--- src/rtl/dest_tag_pipe.sv ---
// Destination-tag pipeline: carries write tags through EX/MEM/WB for forwarding and
// register-file write-back, and raises a one-cycle load-use stall with an EX bubble.
module dest_tag_pipe #(
  parameter int unsigned REG_W    = 5,
  parameter int unsigned ZERO_REG = 31,
  parameter int unsigned CNT_W    = 16
) (
  input  logic             clk,
  input  logic             reset,
  input  logic [REG_W-1:0] AwID,
  input  logic             RegWriteID,
  input  logic             MemReadID,
  input  logic [REG_W-1:0] AaID,
  input  logic [REG_W-1:0] AbID,
  input  logic             useAID,
  input  logic             useBID,
  input  logic             flushEX,
  output logic [REG_W-1:0] AwEX,
  output logic [REG_W-1:0] AwMEM,
  output logic [REG_W-1:0] AwWB,
  output logic             RegWriteWB,
  output logic             memReadEX,
  output logic             stall,
  output logic [CNT_W-1:0] stallCount
);

  localparam logic [REG_W-1:0] LP_ZERO = REG_W'(ZERO_REG);

  logic [REG_W-1:0] r_ex_aw, r_mem_aw, r_wb_aw;
  logic             r_ex_rw, r_mem_rw, r_wb_rw;
  logic             r_ex_mr;
  logic [CNT_W-1:0] r_cnt;

  logic             w_ex_live;
  logic             w_hit_a, w_hit_b;
  logic             w_stall;
  logic             w_bubble;

  // MemRead only matters in EX (hazard source); later slots carry tag and write enable.
  always_comb begin
    w_ex_live = r_ex_mr && r_ex_rw && (r_ex_aw != LP_ZERO);
    w_hit_a   = useAID && (AaID == r_ex_aw);
    w_hit_b   = useBID && (AbID == r_ex_aw);
    w_stall   = reset && w_ex_live && (w_hit_a || w_hit_b);
    w_bubble  = flushEX || w_stall;
  end

  always_ff @(posedge clk) begin
    if (!reset) begin
      r_ex_aw  <= LP_ZERO;
      r_ex_rw  <= 1'b0;
      r_ex_mr  <= 1'b0;
      r_mem_aw <= LP_ZERO;
      r_mem_rw <= 1'b0;
      r_wb_aw  <= LP_ZERO;
      r_wb_rw  <= 1'b0;
      r_cnt    <= '0;
    end else begin
      r_mem_aw <= r_ex_aw;
      r_mem_rw <= r_ex_rw;
      r_wb_aw  <= r_mem_aw;
      r_wb_rw  <= r_mem_rw;
      if (w_bubble) begin
        r_ex_aw <= LP_ZERO;
        r_ex_rw <= 1'b0;
        r_ex_mr <= 1'b0;
      end else begin
        r_ex_aw <= AwID;
        r_ex_rw <= RegWriteID;
        r_ex_mr <= MemReadID;
      end
      if (w_stall && (r_cnt != '1)) begin
        r_cnt <= r_cnt + CNT_W'(1);
      end
    end
  end

  always_comb begin
    AwEX       = (r_ex_rw  && (r_ex_aw  != LP_ZERO)) ? r_ex_aw  : LP_ZERO;
    AwMEM      = (r_mem_rw && (r_mem_aw != LP_ZERO)) ? r_mem_aw : LP_ZERO;
    AwWB       = (r_wb_rw  && (r_wb_aw  != LP_ZERO)) ? r_wb_aw  : LP_ZERO;
    RegWriteWB = r_wb_rw && (r_wb_aw != LP_ZERO);
    memReadEX  = r_ex_mr;
    stall      = w_stall;
    stallCount = r_cnt;
  end

endmodule

--- config.mk ---
export PLATFORM = ihp-sg13g2
export DESIGN_NAME = dest_tag_pipe
export DESIGN_NICKNAME = d
export VERILOG_FILES = /design/src/rtl/dest_tag_pipe.sv
export SDC_FILE = /design/constraint.sdc
export NUM_CORES = 1
export LEC_CHECK = 0
export BUFFER_PORTS_ARGS = -buffer_cell sg13g2_buf_4
export CAP_MARGIN = 20
export CORE_ASPECT_RATIO = 0.5
export CORE_MARGIN = 35
export CORE_UTILIZATION = 36
export DETAILED_ROUTE_END_ITERATION = 8
export GPL_TIMING_DRIVEN = 0
export PLACE_DENSITY = 0.65
export SYNTH_ARGS = -nofsm -noshare
export SYNTH_HDL_FRONTEND = slang
export SYNTH_SLANG_ARGS = --single-unit
--- constraint.sdc ---
create_clock -name clk -period 1.65 [get_ports clk]
set_clock_uncertainty 0.2 [all_clocks]
set_input_delay 0.33 -clock clk [delete_from_list [all_inputs] [get_ports clk]]
set_output_delay 0.33 -clock clk [all_outputs]
set_load 0.01 [all_outputs]
==> run metrics, run 1 <==
post-route ant nets=0; Vias=1638; min cycle time layout=1720 ps; Clock Sinks=35; setup violators final=1; crit path capture type=output port; vias in the first global route=about 1800; RSZ-0062 raised after global routing=yes; core area=around 0.0086 mm2; most common cell in the netlist=dfrbpq_1; FF-to-FF path depth=8; largest cells by area after synthesis=dfrbpq_1, nand2b_1, xor2_1, a21oi_1, o21ai_1; largest net degree at the start of global routing=9; CTS Buffer Depth=2; All-Layer GR Usage=0.0391; worst-path maximum fanout=3; DP Worst Slack=-431 ps; # Taps=0; root buffer cell=buf_4; Fillers=473; Via density=between 5 and 6; Final WS setup=-65.9 ps; CTS tree=done; global-route wire length before repair=between 10000 and 15000 um; Max Fclk=583 MHz; status=finished, violations left; Num CTS Buffers=9; R2R Setup Slk=~60 ps; diode count=0; Critical Path Source=r_ex_aw[4]$_SDFF_PP1_; WL final=slightly above 8000 um; Reg-to-Reg End=stallCount[12]$_SDFFE_PN0P_; initial antenna violation count=0; hold_buf cts=0; Pleak=between 200 and 300 nW; die height=~140 um; failing checks=setup timing; max-fanout violation count=0; hold_ws=roughly 46 ps; DRC=0; # rows=17; final period utilization=1.04; Core Util, Final=0.556; CP arrival=1190 ps; Synthesis Warnings=1; cell area after synthesis=between 0.003 and 0.004 mm2; Port Buffers=55; detailed-route wire length per cell=roughly 26 um; GRT Residual Overflow=0; Starting DRT DRC Count=42; clock latency at the later pin of the worst-skew pair=around 220 ps; Synth cell types=29; relative max-transition margin=0.901; Max Cap Violations=0; mean area per synthesized cell=~17 um2; Setup crit end=stall; CTS H-Tree Depth=3; Die Wd=about 200 um; Slew @ Worst Pin=~250 ps; Worst-path clk slew=~40 ps; Pre-antenna DRT Iters=4; RePlAce Congestion=0.516; sequential fraction of the synthesis area=0.524; Pins Over Slew Limit=0; Die ar.=~0.028 mm2; # IOs=56; class of the worst hold path=in2reg; Initial Util=0.379; gate count of the mapped netlist=about 190; final HPWL from detailed placement=roughly 6400 um; VDD IR-drop max=2.61 mV; Setup crit start kind=flop; cell depth of the worst hold path=3; area share of the largest cell type after synthesis=0.524; Main synth FF type=dfrbpq_1; Worst Path Required=1120 ps; fraction of layout cells with a size suffix above 1=0.293; Layout Nets=330; Final Hold Viols=0; Yosys top cell by area=dfrbpq_1; Post-synth top cells=dfrbpq_1, nand2b_1, a21oi_1, o21ai_1; area grow syn2layout=46.8%; WS Path Type=reg2out; #FFs+latches synth=35; reg2reg start=r_ex_aw[4]$_SDFF_PP1_; Power Density=between 300 and 400 mW/mm2
-- layout by cell type, fill, tap and decap left out, types with 9 or more instances in the layout --
cell type and n:
buf_4 64, a21oi_1 10, nand2b_1 26, buf_1 18, o21ai_1 11, dfrbpq_1 30
nor2_1 9, inv_1 13, tiehi 35, and2_1 10
-- what timing repair did --
action	in CTS	in global routing
setup endpoints to repair	13	22
setup buffers	9	5
resized for setup	19	9
pin swaps	5	6
-- power by group --
part	internal [W]	switching [W]	total [W]
registers	0.00112	0.00000688	0.00112
clock network	0.000209	0.000203	0.000412
logic	0.0000597	0.0000453	0.000105
-- worst max-delay path, cell delays in order, from the launching register on --
cell and delay (ps):
dfrbpq_2 200, xor2_1 110, nor4_2 150, a22oi_1 120, buf_4 110, buf_16 70, buf_16 70, nor2_2 60
buf_8 80
-- metrics by stage --
stage	total power, W	cell area, um2	setup TNS, ps	instances
after floorplan	0.00118	3520	0	223
after global placement	0.00122	4310	-185	278
after detailed placement	0.00122	4370	-3650	285
after CTS	0.00166	4740	-160	308
after global routing	0.00171	4800	-539	311
final	0.00164	4800	-65.9	311
-- routing by layer --
| layer | vias up | track usage | wire length [um] |
|---|---|---|---|
| Metal1 | 889 | - | - |
| Metal5 | - | 0 | 0 |
| Metal4 | 0 | 0.00242 | 289 |
| Metal3 | 38 | 0.0568 | 3150 |
| Metal2 | 711 | 0.102 | 4680 |
-- registers in the layout, summed over array words and instances (netlist names) --
register / cells
r_wb_rw: 1
r_mem_rw: 1
r_ex_aw: 5
r_ex_rw: 1
memReadEX: 1
r_wb_aw: 5
r_mem_aw: 5
stallCount: 16
-- how the worst min path moves through the flow --
stage                                 startpoint               endpoint  slack [ps]
after floorplan           r_mem_aw[0]$_SDFF_PN1_  r_wb_aw[0]$_SDFF_PN1_          60
after CTS                             RegWriteID     r_ex_rw$_SDFF_PP0_          40
after detailed placement  r_mem_aw[4]$_SDFF_PN1_  r_wb_aw[4]$_SDFF_PN1_          70
final                                 RegWriteID     r_ex_rw$_SDFF_PP0_          50
after global routing                  RegWriteID     r_ex_rw$_SDFF_PP0_          20
after global placement    r_mem_aw[2]$_SDFF_PN1_  r_wb_aw[2]$_SDFF_PN1_          60
-- kinds of logic (layout without fill, tap and decap cells) --
logic type,Yosys count,after routing,share of synthesized area
other cells,1,35,0.00222
buf+inv,15,103,0.0322
simple gates,99,99,0.301
flops,35,35,0.524
compound gates,24,24,0.0682
xor+xnor,10,10,0.0444
mux,5,5,0.0277
-- cell type report --
class / instances / area [um2] / share of cell area
buffer: 7 / 114 / 0.0238
clock buffer: 9 / 131 / 0.0272
timing repair buffer: 74 / 1000 / 0.209
multi-input combinational: 138 / 1500 / 0.313
clock inverter: 5 / 27.2 / 0.00567
tie: 35 / 254 / 0.0529
sequential: 35 / 1720 / 0.359
inverter: 8 / 43.5 / 0.00907
Note: power is estimated with default switching activity, not from simulation.
==> run 2: changes to the inputs <==
--- a/config.mk
+++ b/config.mk
@@ -7,12 +7,11 @@
 export LEC_CHECK = 0
 export BUFFER_PORTS_ARGS = -buffer_cell sg13g2_buf_4
 export CAP_MARGIN = 20
-export CORE_ASPECT_RATIO = 0.5
 export CORE_MARGIN = 35
-export CORE_UTILIZATION = 36
+export CORE_UTILIZATION = 45
 export DETAILED_ROUTE_END_ITERATION = 8
 export GPL_TIMING_DRIVEN = 0
-export PLACE_DENSITY = 0.65
+export PLACE_DENSITY = 0.77
 export SYNTH_ARGS = -nofsm -noshare
 export SYNTH_HDL_FRONTEND = slang
 export SYNTH_SLANG_ARGS = --single-unit
==> run metrics, run 2 (synthesis gave the netlist of run 1 again) <==
CP arrival=1150 ps; RePlAce Congestion=0.499; Pre-antenna DRT Iters=4; initial antenna violation count=0; max reg flops=16; switching power total=approximately 0.00026 W; Final Hold Viols=0; All-Layer GR Usage=0.0455; Clk network pwr share=0.254; Max Fclk=a little under 600 MHz; WL final=7870 um; sequential share of power=0.684; Pleak=155 nW; Clock Sinks=35; crit path max-delay cell type=dfrbpq_2; Worst Path Required=approximately 1100 ps; # rows=21; Routed Metal4 length=156 um; area grow syn2layout=45.7%; Vias=roughly 1600; Slew @ Worst Pin=a little under 300 ps; Starting DRT DRC Count=about 110; DRC=0; Power Density=~340 mW/mm2; detailed-route wire length per cell=25.6 um; hold_buf cts=0; VDD IR-drop max=~2.3 mV; Pins Over Slew Limit=0; final HPWL from detailed placement=6100 um; commonest non-fill, non-tap cell in the layout=buf_4; Metal3 WL=a little over 3000 um; GRT Residual Overflow=0; CTS H-Tree Depth=3; class of the worst hold path=in2reg; worst path bufs/invs=3; Die ar.=between 0.02 and 0.025 mm2; Fillers=330; final period utilization=1.02; relative max-transition margin=0.882; Via density=5.26; power after layout=roughly 0.0016 W; die height=155 um; CTS tree=done; worst-path maximum fanout=4; # Taps=0; P_int=approximately 0.0014 W; WS Path Type=reg2out; min cycle time layout=between 1500 and 2000 ps; max-fanout violation count=0; clock latency at the later pin of the worst-skew pair=about 230 ps; failing checks=setup timing; largest net degree at the start of global routing=9; CTS Buffer Depth=2; diode count=0; most frequent cells in the layout=buf_4, tiehi, dfrbpq_1; core area=0.00674 mm2; post-route ant nets=0; wl on Metal2=around 4600 um; Setup crit start kind=flop; setup violators final=1; Worst-path clk slew=40 ps; Net Sw Frac=0.158; combinational share of power=0.062; Num CTS Buffers=9; Port Buffers=55; Max Cap Violations=0; RSZ-0062 raised after global routing=yes; # IOs=56; max incr delay on CP=roughly 210 ps; critical path, cell by cell=xor2_1 -> nor4_2 -> a22oi_1 -> buf_4 -> buf_16 -> nor2_2 -> buf_8; crit path capture type=output port; status=finished, violations left; DP Worst Slack=-429 ps; Die Wd=~160 um; Final WS setup=-34.0 ps; root buffer cell=buf_4; Initial Util=0.485; Layout Nets=~330; global-route wire length before repair=12000 um; cell family with most CP delay=buffers and inverters; fraction of layout cells with a size suffix above 1=0.299; vias in the first global route=around 1600
## run 2: cell count changes in the layout (fill, tap and decap cells not counted), sizes merged
| cell | previous run | this run |
|---|---|---|
| buf | 90 | 87 |
## run 2: worst min-delay path, delay by kind of cell
family,cells,cell delay (ps)
AND/OR/NAND/NOR,1,30
buffers and inverters,2,90
## run 2: worst paths after layout
| kind | end | slack, ps | startpoint | cells past startpoint |
|---|---|---|---|---|
| worst max-delay path | stall | -30 | r_ex_aw[4]$_SDFF_PP1_ | 7 |
| worst max register to register | stallCount[13]$_SDFFE_PN0P_ | 0 | r_ex_aw[4]$_SDFF_PP1_ | 10 |
| worst min register to register | r_wb_aw[0]$_SDFF_PN1_ | 80 | r_mem_aw[0]$_SDFF_PN1_ | 1 |
| worst min-delay path | r_ex_rw$_SDFF_PP0_ | 50 | RegWriteID | 3 |
## run 2: routing by layer
layer | vias up | track usage | share of wire
Metal3 | 38 | 0.0642 | 0.39
Metal2 | 700 | 0.124 | 0.59
Metal4 | 0 | 0 | 0.020
Metal5 | - | 0 | 0
Metal1 | 881 | - | -
## run 2: power by group through the flow
stage | Sequential [W] | Combinational (W) | Clock, W
global placement | 0.00114 | 0.0000810 | 0
finish | 0.00112 | 0.000103 | 0.000417
CTS | 0.00112 | 0.0000990 | 0.000426
floorplan | 0.00113 | 0.0000433 | 0
global route | 0.00112 | 0.000112 | 0.000463
detailed placement | 0.00114 | 0.0000849 | 0
## run 2: stage by stage
stage               area [um2]  std cells  setup TNS (ps)  hold slack [ps]  utilization
global placement          4310        278            -161             64.7        0.640
global route              4760        308            -253             24.6        0.706
detailed placement        4370        285           -4180             67.3        0.647
CTS                       4730        308            -654             42.1        0.701
finish                    4760        308           -34.0             52.4        0.706
floorplan                 3520        223               0             60.7            -
## run 2: repair_timing
action | 4_1_cts | 5_1_grt
gates resized for setup | 19 | 13
pin swaps | 4 | 5
setup buffers | 9 | 2
setup endpoints to repair | 16 | 22
## run 2: layout make-up
type                       count  area, um2  area share
timing repair buffer          71        960       0.201
tie                           35        254      0.0533
clock inverter                 5       27.2     0.00571
multi-input combinational    138       1510       0.318
sequential                    35       1720       0.361
inverter                       8       43.5     0.00914
buffer                         7        114      0.0240
clock buffer                   9        131      0.0274
